## src/rtl/control_sequencer.sv

```systemverilog
// Hardwired control unit: fetch T0-T2 then an opcode-specific execute
// sequence, driving datapath strobes decoded from the state and IR opcode.
module control_sequencer #(
  parameter int CNT_W = 16
) (
  input  logic             clk,
  input  logic             clr,
  input  logic             run,
  input  logic [31:0]      ir,
  output logic             PCout,
  output logic             Zlowout,
  output logic             MDRout,
  output logic             Rout,
  output logic             BAout,
  output logic             Cout,
  output logic             MARin,
  output logic             PCin,
  output logic             MDRin,
  output logic             IRin,
  output logic             Yin,
  output logic             Zin,
  output logic             Rin,
  output logic             Gra,
  output logic             Grb,
  output logic             Grc,
  output logic             IncPC,
  output logic             Read,
  output logic             Write,
  output logic [4:0]       operation,
  output logic             running,
  output logic             halted,
  output logic [CNT_W-1:0] retired
);

  typedef enum logic [3:0] {
    S_IDLE, S_T0, S_T1, S_T2, S_T3,
    S_T4, S_T5, S_T6, S_T7, S_HALT
  } state_t;

  state_t            r_state;
  logic [CNT_W-1:0]  r_retired;

  logic [4:0] w_op;
  logic       w_rtype;
  logic       w_imm;
  logic       w_ldi;
  logic       w_ld;
  logic       w_st;
  logic       w_halt;
  logic       w_mem;
  logic       w_long;
  logic       w_short;
  logic       w_end;
  logic [4:0] w_alu_op;
  logic       w_unused;

  assign w_op     = ir[31:27];
  assign w_unused = ^ir[26:0];
  assign w_rtype  = (w_op >= 5'd3) && (w_op <= 5'd11);
  assign w_imm    = (w_op >= 5'd12) && (w_op <= 5'd14);
  assign w_ldi    = (w_op == 5'd1);
  assign w_ld     = (w_op == 5'd0);
  assign w_st     = (w_op == 5'd2);
  assign w_halt   = (w_op == 5'd27);
  assign w_mem    = w_ldi | w_ld | w_st;
  assign w_long   = w_ld | w_st;
  assign w_short  = !(w_rtype | w_imm | w_mem);

  // Final T-state of the current instruction (halt is handled separately).
  assign w_end = ((r_state == S_T2) && w_short && !w_halt)
               || ((r_state == S_T5) && !w_long)
               || (r_state == S_T7);

  always_comb begin
    w_alu_op = 5'd3;
    unique case (1'b1)
      w_rtype:          w_alu_op = w_op;
      w_op == 5'd13:    w_alu_op = 5'd5;
      w_op == 5'd14:    w_alu_op = 5'd6;
      default:          w_alu_op = 5'd3;
    endcase
  end

  always_ff @(posedge clk or posedge clr) begin
    if (clr) begin
      r_state   <= S_IDLE;
      r_retired <= '0;
    end else if (w_end) begin
      r_retired <= r_retired + CNT_W'(1);
      r_state   <= run ? S_T0 : S_IDLE;
    end else begin
      unique case (r_state)
        S_IDLE: if (run) r_state <= S_T0;
        S_T0:   r_state <= S_T1;
        S_T1:   r_state <= S_T2;
        S_T2: begin
          if (w_halt) begin
            r_state   <= S_HALT;
            r_retired <= r_retired + CNT_W'(1);
          end else begin
            r_state <= S_T3;
          end
        end
        S_T3:   r_state <= S_T4;
        S_T4:   r_state <= S_T5;
        S_T5:   r_state <= S_T6;
        S_T6:   r_state <= S_T7;
        S_HALT: r_state <= S_HALT;
        default: r_state <= S_IDLE;
      endcase
    end
  end

  always_comb begin
    PCout = 1'b0; Zlowout = 1'b0; MDRout = 1'b0;
    Rout  = 1'b0; BAout   = 1'b0; Cout   = 1'b0;
    MARin = 1'b0; PCin    = 1'b0; MDRin  = 1'b0;
    IRin  = 1'b0; Yin     = 1'b0; Zin    = 1'b0;
    Rin   = 1'b0; Gra     = 1'b0; Grb    = 1'b0;
    Grc   = 1'b0; IncPC   = 1'b0; Read   = 1'b0;
    Write = 1'b0; operation = 5'd0;
    unique case (r_state)
      S_T0: begin
        PCout = 1'b1; MARin = 1'b1; IncPC = 1'b1; Zin = 1'b1;
      end
      S_T1: begin
        Zlowout = 1'b1; PCin = 1'b1; Read = 1'b1; MDRin = 1'b1;
      end
      S_T2: begin
        MDRout = 1'b1; IRin = 1'b1;
      end
      S_T3: begin
        Grb = 1'b1; Yin = 1'b1;
        BAout = w_mem;
        Rout  = !w_mem;
      end
      S_T4: begin
        Zin       = 1'b1;
        operation = w_alu_op;
        Grc       = w_rtype;
        Rout      = w_rtype;
        Cout      = !w_rtype;
      end
      S_T5: begin
        Zlowout = 1'b1;
        MARin   = w_long;
        Gra     = !w_long;
        Rin     = !w_long;
      end
      S_T6: begin
        MDRin = 1'b1;
        Gra   = w_st;
        Rout  = w_st;
        Read  = !w_st;
      end
      S_T7: begin
        Write  = w_st;
        MDRout = !w_st;
        Gra    = !w_st;
        Rin    = !w_st;
      end
      default: ;
    endcase
  end

  assign running = (r_state != S_IDLE) && (r_state != S_HALT);
  assign halted  = (r_state == S_HALT);
  assign retired = r_retired;

endmodule
```

## config.mk

```make
export PLATFORM = ihp-sg13g2
export DESIGN_NAME = control_sequencer
export DESIGN_NICKNAME = d
export VERILOG_FILES = /design/src/rtl/control_sequencer.sv
export SDC_FILE = /design/constraint.sdc
export NUM_CORES = 1
export LEC_CHECK = 0
export ABC_AREA = 1
export BUFFER_PORTS_ARGS = -buffer_cell sg13g2_buf_1
export CAP_MARGIN = 20
export CELL_PAD_IN_SITES_DETAIL_PLACEMENT = 0
export CELL_PAD_IN_SITES_GLOBAL_PLACEMENT = 1
export CORE_ASPECT_RATIO = 0.5
export CORE_MARGIN = 20
export CORE_UTILIZATION = 30
export DETAILED_ROUTE_END_ITERATION = 10
export PLACE_DENSITY_LB_ADDON = 0.1
export SYNTH_ARGS = -nofsm -noshare
export SYNTH_HDL_FRONTEND = slang
export SYNTH_SLANG_ARGS = --single-unit
```

## constraint.sdc

```tcl
create_clock -name clk -period 1.8 [get_ports clk]
set_clock_uncertainty 0.1 [all_clocks]
set_input_delay 0.18 -clock clk [delete_from_list [all_inputs] [get_ports clk]]
set_output_delay 0.18 -clock clk [all_outputs]
set_load 0.01 [all_outputs]
```

==> metrics.md, run 1 <==
| Metric | Value |
|---|---|
| Die area | 0.01674 mm^2 |
| Placed cells | ~220 |
| Fillcell total | 483 |
| P per Cell Area | 578.8 mW/mm^2 |
| Peak VDD IR | approximately 0.0063 V |
| Die width | 164.0 um |
| Core ar. | about 0.0070 mm^2 |
| Fin crit period | between 1 and 1.5 ns |
| Reg clk slew, reported paths | around 0.040 ns |
| Pins Over Slew Limit | 0 |
| Die H | ~100 um |
| H-Tree Depth | 2 |
| Post-route cell area | approximately 0.0027 mm^2 |
| Largest net degree at the start of global routing | 9 |
| Ratio of cells with drive above 1 in the final layout | roughly 7% |
| Pwr Total | roughly 1.6 mW |
| P_leak | about 270 nW |
| Netlist cell types | 27 |
| Initial antenna violation count | 0 |
| Final hold slack | approximately 0.068 ns |
| R2R Path Start | r_state[1]$_DFFE_PP0P_ |
| Num ports | 77 |
| Max-Cap Viols | 0 |
| First-pass GRT wire length | just under 8000 um |
| Final Wtd Congestion | about 0.48 |
| Cts bufs inserted | 5 |
| Crit. End Element | primary output |
| Post-CTS Setup Bufs | 0 |
| Port Buf Inserts | 48 |
| Dpl hpwl | 4279 um |
| Placement Cell Area | 0.002656 mm^2 |
| Final Hold Viols | 0 |
| Vias in the first global route | 1266 |
| Via count | about 1.2k |
| Commonest non-fill, non-tap cell in the layout | buf_1 |
| Max-fanout violation count | 0 |
| Post-CTS Hold Buffers | 0 |
| Register area share after synthesis | between 40% and 50% |
| First-pass DRT Iterations | 4 |
| Mapped Area | 0.002308 mm^2 |
| Worst Path Max Fanout | 5 |
| Post-route ant nets | 0 |
| Hold Startpoint | run |
| Setup TNS | 0 ns |
| Tapcells | 0 |
| Via density | between 5 and 6 |
| Grt total ovfl | 0 |
| Layout area overhead | 18.24% |
| Most area-hungry cell type in the Yosys netlist | dfrbpq_1 |
| Relative slew slack | ~90% |
| Post-cts resize count | 0 |
| CTS tree | done |
| Hold Path Class | in2reg |
| Clock Sinks | 20 |
| CTS Root Cell | buf_4 |
| Setup crit start kind | flip-flop |
| Setup-failing EPs final | 0 |
| WL final | 5022 um |
| Net count, final | between 200 and 300 |
| Synth Warn # | 1 |
| Clock tree buffer depth | 2 |
| GRT Total Usage | 4.173% |
| RSZ-0062 raised after global routing | no |
| Slew @ Worst Pin | between 0.2 and 0.25 ns |
| Final setup margin | 0.3252 ns |
| Setup crit start | r_state[0]$_DFFE_PP0P_ |
| Kind of critical path | reg2out |
| Syn nets | 210 |
| Post-Layout Cell Count | ~230 |
| Tcrit/Tclk final | between 80 and 90% |
| End-of-flow core utilization | approximately two fifths |
| Area contributors post-synth | dfrbpq_1 (42%), nand2_1 (10%), nor2_1 (6.9%) |
| Pre-CTS setup slack | ~0.31 ns |
| DR iter-0 viols | 38 |
| Fmax | 0.6781 GHz |
| WL/cell | about 22 um |
| Critical Path RT | 1.52 ns |
| Status | finished clean |
| Cells after synthesis | ~180 |
| Synth top area share | between 40% and 50% |
| Skew-Pair Late Insertion Delay | 0.19 ns |
| Commonest non-fill, non-tap cells in the layout | buf_1 (53), nand2_1 (32), inv_1 (25) |
| Residual DRC count | 0 |
| # diodes | 0 |
| Post-synthesis register bit count | 20 |
| Critical path data arrival time | between 1 and 1.5 ns |
| Initial Util | roughly 33% |
| Avg Inst Size Synth | between 10 and 15 um^2 |
| Row count | 15 |
[cell usage after synthesis (all sizes together)]
master,instances
tielo,1
o21ai,7
nor2b,8
nand2,33
a21o,1
dfrbpq,20
nand3,16
nand2b,3
inv,27
a221oi,2
nand3b,2
buf,4
nand4,1
a22oi,1
a21oi,7
nor2,26
xnor2,7
nor3,6
xor2,3
[worst paths after layout]
kind | endpoint | slack, ns | depth (start not counted)
worst max-delay path | operation[3] | 0.33 | 9
worst max register to register | retired[4]$_DFFE_PP0P_ | 0.38 | 10
min in group asynchronous | retired[11]$_DFFE_PP0P_ | 0.24 | 2
worst min-delay path | r_state[0]$_DFFE_PP0P_ | 0.07 | 3
max in group asynchronous | r_state[2]$_DFFE_PP0P_ | 1.07 | 3
worst min register to register | retired[8]$_DFFE_PP0P_ | 0.20 | 1
[flip-flops by register name (all words and copies together) (netlist names)]
signal   cells
retired     16
r_state      4
[per-layer routing]
metal	GRT usage, %	wire, um	up-vias
Metal2	9.804	2549	500
Metal4	0	0	0
Metal5	0	0	-
Metal1	-	-	677
Metal3	7.152	2473	0
[cell type report]
type | instances | area (um^2) | share of cell area, %
Timing Repair Buffer | 53 | 384.7 | 14.10
Inverter | 27 | 154.2 | 5.652
Sequential cell | 20 | 979.8 | 35.90
Multi-Input combinational cell | 123 | 1130 | 41.42
Clock buffer | 5 | 72.58 | 2.660
Tie cell | 1 | 7.258 | 0.2660
[kinds of logic after synthesis]
logic type / Yosys count / synth area share, %
flops: 20 / 42.45
other cells: 1 / 0.3145
buf+inv: 31 / 8.255
xor+xnor: 10 / 6.289
simple gates: 95 / 34.67
compound gates: 18 / 8.017
[power by group]
part | switching, mW | internal [mW]
registers | 0.0824 | 0.755
logic | 0.334 | 0.209
clock network | 0.0960 | 0.102
total | 0.513 | 1.07
[critical path, stage by stage (launching register included)]
cell and delay, ns:
dfrbpq_1 0.24, inv_1 0.09, nor3_1 0.13, inv_1 0.09, nor2_1 0.06, inv_1 0.08
nor2_1 0.10, inv_1 0.06, nor2b_1 0.05, buf_1 0.10
Power figures use the tool's default switching activity.
==> run 2, diff against run 1 <==
clock period = 1.4 ns   (was 1.8 ns; I/O delays follow)
==> run 2 against run 1 <==
Effect of this change:
- via count grew 6.3%
- hold slack lost 0.043 ns
- clock power grew 28%
- sequential share of layout area shrank 2.5 points
==> metrics.md, run 2 (same netlist as run 1, synthesis figures left out) <==
| Metric | Value |
|---|---|
| Placement Cell Area | 0.002769 mm^2 (+4.2%) |
| Via density | 5.085 (-1.1%) |
| First-pass GRT wire length | 8287 um (+4.4%) |
| Hold Path Class | in2reg |
| Port Buf Inserts | 48 (unchanged) |
| Post-CTS Hold Buffers | 0 (unchanged) |
| Ratio of cells with drive above 1 in the final layout | 12.60% (+5.6 points) |
| CP max stage delay | 0.22 ns (-0.02 ns) |
| CP Cell Sequence | inv_2, nor3_2, buf_1, buf_1, buf_1, buf_1, buf_1, buf_1, buf_1 |
| Initial antenna violation count | 0 (unchanged) |
| Setup TNS | 0 ns (unchanged) |
| Final hold slack | 0.02499 ns (-0.04268 ns) |
| Skew-Pair Late Insertion Delay | 0.18 ns (about the same) |
| Pwr Total | 2.224 mW (+41%) |
| Final Wtd Congestion | 0.4809 (about the same) |
| Fin crit period | 1.331 ns |
| P_leak | 266.3 nW (-2.1%) |
| Switching pwr | 719.9 uW (+40%) |
| Slew @ Worst Pin | 0.2438 ns (+0.003501 ns) |
| Post-route ant nets | 0 (unchanged) |
| CTS tree | done |
| Core ar. | 0.007022 mm^2 (unchanged) |
| First-pass DRT Iterations | 4 (unchanged) |
| Sequential power share | 47.1% (-5.9 points) |
| Critical path data arrival time | 1.09 ns (-0.10 ns) |
| Die width | 164.0 um (unchanged) |
| Clock share of power | 11.4% (-1.2 points) |
| Commonest non-fill, non-tap cells in the layout | buf_1 (65), nand2_1 (30), inv_1 (22) |
| Largest net degree at the start of global routing | 8 (-1) |
| Residual DRC count | 0 (unchanged) |
| Tapcells | 0 (unchanged) |
| Pre-CTS setup slack | 0.06045 ns (-0.2503 ns) |
| # diodes | 0 (unchanged) |
| Sw Ratio | 32.37% (-0.083 points) |
| H-Tree Depth | 2 (unchanged) |
| Fmax | 0.7513 GHz |
| Num ports | 77 (unchanged) |
| Final Hold Viols | 0 (unchanged) |
| Post-route cell area | 0.002941 mm^2 (+7.8%) |
| Tcrit/Tclk final | a little over nine tenths |
| Die area | 0.01674 mm^2 (unchanged) |
| Grt total ovfl | 0 (unchanged) |
| RSZ-0062 raised after global routing | yes |
| Combinational power share | 41.5% (+7.1 points) |
| WL final | 5238 um (+4.3%) |
| Clock tree buffer depth | 2 (unchanged) |
| End-of-flow core utilization | 41.89% (+3.0 points) |
| Net count, final | 283 (+6.4%) |
| Max-fanout violation count | 0 (unchanged) |
| Dpl hpwl | 4346 um (+1.6%) |
| WL/cell | 21.29 um (-2.9%) |
| Reg clk slew, reported paths | 0.04 ns (about the same) |
| Kind of critical path | reg2out |
| Row count | 15 (unchanged) |
| Layout area overhead | 27.44% |
| Via count | 1251 (+6.3%) |
| Crit. End Element | primary output |
| GRT Total Usage | 4.338% (+0.17 points) |
| P per Cell Area | 756.2 mW/mm^2 (+31%) |
| DR iter-0 viols | 34 (-11%) |
| Worst Path Max Fanout | 4 (-1) |
| Setup crit start kind | flip-flop |
| Post-Layout Cell Count | 246 (+7.4%) |
| CP max-delay cell | dfrbpq_2 |
| Final setup margin | 0.06900 ns (-0.2562 ns) |
| Commonest non-fill, non-tap cell in the layout | buf_1 |
| Max-Cap Viols | 0 (unchanged) |
| Int Pwr | 1.504 mW (+41%) |
| Status | finished clean |
| Peak VDD IR | 0.006763 V (+8.0%) |
| Critical Path RT | 1.16 ns (-0.36 ns) |
| Cts bufs inserted | 5 (unchanged) |
| Setup-failing EPs final | 0 (unchanged) |
| Clock Sinks | 20 (unchanged) |
| Placed cells | 235 (+4.9%) |
| Buf+Inv Stages, Crit Path | 8 (+3) |
| CTS Root Cell | buf_4 |
| Relative slew slack | 90.28% (-0.14 points) |
| Vias in the first global route | 1314 (+3.8%) |
| Max reg flops | 16 (unchanged) |
| Delay-heaviest family, CP | buffers and inverters |
| Die H | 102.0 um (unchanged) |
| Crit path top cell by count | buf_1 |
| Pins Over Slew Limit | 0 (unchanged) |
| Initial Util | 32.87% (unchanged) |
-- run 2: cell count changes in the layout (fill, tap and decap cells not counted), moves of 3 or more --
cell,before,now
buf_8,0,3
inv_2,1,4
inv_1,25,22
buf_1,53,65
-- run 2: area by class of cell --
type	count	area [um^2]
Timing Repair Buffer	70	560.7
Fill cell	457	4081
Multi-Input combinational cell	123	1159
Sequential cell	20	981.6
Inverter	27	159.7
Tie cell	1	7.258
Clock buffer	5	72.58
-- run 2: final timing paths --
check | start | to | slack (ns) | cells past startpoint
max | r_state[0]$_DFFE_PP0P_ | Zin | 0.07 | 9
min | run | r_state[0]$_DFFE_PP0P_ | 0.02 | 3
max reg2reg | r_state[0]$_DFFE_PP0P_ | retired[14]$_DFFE_PP0P_ | 0.10 | 12
min reg2reg | retired[8]$_DFFE_PP0P_ | retired[8]$_DFFE_PP0P_ | 0.20 | 1
max in group asynchronous | clr | retired[14]$_DFFE_PP0P_ | 0.84 | 3
min in group asynchronous | clr | retired[2]$_DFFE_PP0P_ | 0.09 | 2
-- run 2: power by group through the flow --
| stage | sequential, mW | clock (mW) | combinational, mW |
|---|---|---|---|
| after floorplan | 1.08 | 0 | 0.446 |
| after global placement | 1.05 | 0 | 0.850 |
| after detailed placement | 1.05 | 0 | 0.850 |
| after CTS | 1.04 | 0.266 | 0.867 |
| after global routing | 1.06 | 0.287 | 1.04 |
| final | 1.05 | 0.254 | 0.924 |
-- run 2: repair_timing --
item                                    CTS  global route
endpoints found under the setup margin    2            12
pin swaps                                 0             2
setup buffers                             0             6
resized for setup                         3            11
-- run 2: worst reg2reg max path, stage delays in order (launching register included) --
cell	delay, ns
dfrbpq_2	0.22
nand2_2	0.07
inv_1	0.05
nand2_1	0.07
nor2_1	0.12
nand2_2	0.09
nand3_1	0.08
buf_8	0.10
nand2_1	0.07
nor2_1	0.09
nand2_1	0.06
nand2_1	0.04
nand2_1	0.04
-- run 2: layer usage --
metal / global-route usage [%] / up-vias / routed length, um
Metal5: 0 / - / 0
Metal4: 0 / 0 / 3
Metal3: 7.637 / 2 / 2584
Metal2: 9.938 / 538 / 2650
Metal1: - / 711 / -
==> run 3, diff against run 2 <==
clock period = 1.6 ns   (was 1.4 ns; I/O delays follow)
==> run 3 against run 2 <==
Effect of this change:
- die area did not move
- cell area fell by 5.4%
- register-to-register slack improved by 0.10 ns
- global-route usage barely moved
- sequential power fell by 10%
- critical endpoint is now operation[3]
- largest power group unchanged
- highest routed layer unchanged
==> metrics.md, run 3 (same netlist as run 1, synthesis figures left out) <==
| Metric | Value |
|---|---|
| Grt total ovfl | 0 (unchanged) |
| RR Endpoint | retired[5]$_DFFE_PP0P_ |
| Critical Path RT | 1.34 ns (+0.18 ns) |
| Pre-CTS setup slack | 0.1159 ns (+0.05545 ns) |
| GRT Total Usage | 4.332% (-0.0059 points) |
| Setup crit start kind | flip-flop |
| Max-fanout violation count | 0 (unchanged) |
| Setup-failing EPs final | 0 (unchanged) |
| # diodes | 0 (unchanged) |
| Commonest non-fill, non-tap cell in the layout | buf_1 |
| Via density | 5.180 (+1.9%) |
| Cts bufs inserted | 5 (unchanged) |
| Setup crit start | r_state[0]$_DFFE_PP0P_ |
| End-of-flow core utilization | 39.61% (-2.3 points) |
| Initial antenna violation count | 0 (unchanged) |
| Port Buf Inserts | 48 (unchanged) |
| Tcrit/Tclk final | 88.24% |
| CTS tree | done |
| Peak VDD IR | 0.005976 V (-12%) |
| Max reg flops | 16 (unchanged) |
| Max-Cap Viols | 0 (unchanged) |
| Final Wtd Congestion | 0.4812 (about the same) |
| Post-Layout Cell Count | 233 (-5.3%) |
| FF-to-FF path depth | 10 (-2) |
| Vias in the first global route | 1271 (-3.3%) |
| Final Hold Viols | 0 (unchanged) |
| Tapcells | 0 (unchanged) |
| WL final | 5082 um (-3.0%) |
| RSZ-0062 raised after global routing | no |
| Slew @ Worst Pin | 0.2389 ns (-0.004972 ns) |
| Layout area overhead | 20.52% |
| Row count | 15 (unchanged) |
| Largest net degree at the start of global routing | 9 (+1) |
| Sw Ratio | 32.69% (+0.32 points) |
| H-Tree Depth | 2 (unchanged) |
| Int Pwr | 1.227 mW (-18%) |
| First-pass DRT Iterations | 4 (unchanged) |
| Die area | 0.01674 mm^2 (unchanged) |
| Sequential power share | 51.8% (+4.7 points) |
| R2R Path Start | r_state[0]$_DFFE_PP0P_ |
| Dpl hpwl | 4313 um (-0.75%) |
| Clock share of power | 12.6% (+1.2 points) |
| Critical path data arrival time | 1.15 ns (+0.06 ns) |
| P per Cell Area | 655.6 mW/mm^2 (-13%) |
| Setup TNS | 0 ns (unchanged) |
| P_leak | 273.3 nW (+2.6%) |
| Post-CTS Hold Buffers | 0 (unchanged) |
| Kind of critical path | reg2out |
| Worst setup path endpoint | operation[3] |
| Post-route cell area | 0.002781 mm^2 (-5.4%) |
| CTS Root Cell | buf_4 |
| Crit. End Element | primary output |
| Fmax | 0.7083 GHz |
| Reg clk slew, reported paths | 0.04 ns (about the same) |
| Clock Sinks | 20 (unchanged) |
| Status | finished clean |
| DR iter-0 viols | 41 (+21%) |
| Combinational power share | 35.6% (-5.9 points) |
| Net count, final | 270 (-4.6%) |
| Initial Util | 32.87% (unchanged) |
| Die H | 102.0 um (unchanged) |
| Post-route ant nets | 0 (unchanged) |
| Commonest non-fill, non-tap cells in the layout | buf_1 (56), nand2_1 (31), inv_1 (25) |
| Pins Over Slew Limit | 0 (unchanged) |
| Placement Cell Area | 0.002680 mm^2 (-3.2%) |
| Via count | 1207 (-3.5%) |
| Final setup margin | 0.1882 ns (+0.1192 ns) |
| Residual DRC count | 0 (unchanged) |
| Num ports | 77 (unchanged) |
| Core ar. | 0.007022 mm^2 (unchanged) |
| Clock tree buffer depth | 2 (unchanged) |
| WL/cell | 21.81 um (+2.4%) |
| First-pass GRT wire length | 8222 um (-0.78%) |
| Fin crit period | between 1 and 1.5 ns |
| Placed cells | 227 (-3.4%) |
| Switching pwr | 596.1 uW (-17%) |
| R2R setup slack | 0.20 ns (+0.10 ns) |
| Hold Path Class | in2reg |
| Worst Path Max Fanout | 5 (+1) |
| Relative slew slack | 90.47% (+0.20 points) |
| Skew-Pair Late Insertion Delay | 0.19 ns (about the same) |
| Ratio of cells with drive above 1 in the final layout | 9.013% (-3.6 points) |
| Die width | 164.0 um (unchanged) |
-- run 3: area by class of cell --
type                            instances  area (um^2)
Fill cell                             458         4240
Timing Repair Buffer                   57        420.9
Inverter                               27        154.2
Multi-Input combinational cell        123         1145
Sequential cell                        20        981.6
Clock buffer                            5        72.58
Tie cell                                1        7.258
-- run 3: how the worst min path moves through the flow --
stage / from / end / slack, ns / cells past startpoint
2_1_floorplan: run / r_state[0]$_DFFE_PP0P_ / 0.17 / 2
3_3_place_gp: retired[8]$_DFFE_PP0P_ / retired[8]$_DFFE_PP0P_ / 0.18 / 1
3_5_place_dp: retired[8]$_DFFE_PP0P_ / retired[8]$_DFFE_PP0P_ / 0.19 / 1
4_1_cts: run / r_state[0]$_DFFE_PP0P_ / 0.03 / 3
5_1_grt: run / r_state[0]$_DFFE_PP0P_ / 0.04 / 3
6_report: run / r_state[0]$_DFFE_PP0P_ / 0.04 / 3
-- run 3: power groups by stage --
stage               clock (mW)  sequential, mW  combinational [mW]
finish                   0.229           0.945               0.649
global route             0.256           0.963               0.763
CTS                      0.240           0.940               0.658
detailed placement           0           0.949               0.653
global placement             0           0.948               0.650
floorplan                    0           0.949               0.391
-- run 3: routing by layer --
metal   routed length (um)  GRT usage (%)  vias to the layer above  part of all wire (%)
Metal5                   0              0                        -                     0
Metal4                  11              0                        0                  0.22
Metal3                2548          7.447                        4                    50
Metal2                2522          10.15                      518                    50
Metal1                   -              -                      685                     -
-- run 3: stage by stage --
stage / hold slack [ns] / power [mW]
floorplan: 0.1722 / 1.339
global placement: 0.1844 / 1.598
detailed placement: 0.1907 / 1.602
CTS: 0.03482 / 1.837
global route: 0.03777 / 1.982
finish: 0.04034 / 1.823
-- run 3: repair_timing --
item | in CTS | in global routing
setup buffers | 0 | 1
endpoints found under the setup margin | 0 | 4
resized for setup | 0 | 5
-- run 3: worst max-delay path, cell delays in order, from the launching register on --
cell      delay (ns)
dfrbpq_1        0.24
inv_1           0.10
nor3_2          0.10
inv_1           0.07
nor2_1          0.06
inv_1           0.08
nor2_1          0.10
inv_1           0.06
nor2b_1         0.05
buf_1           0.10
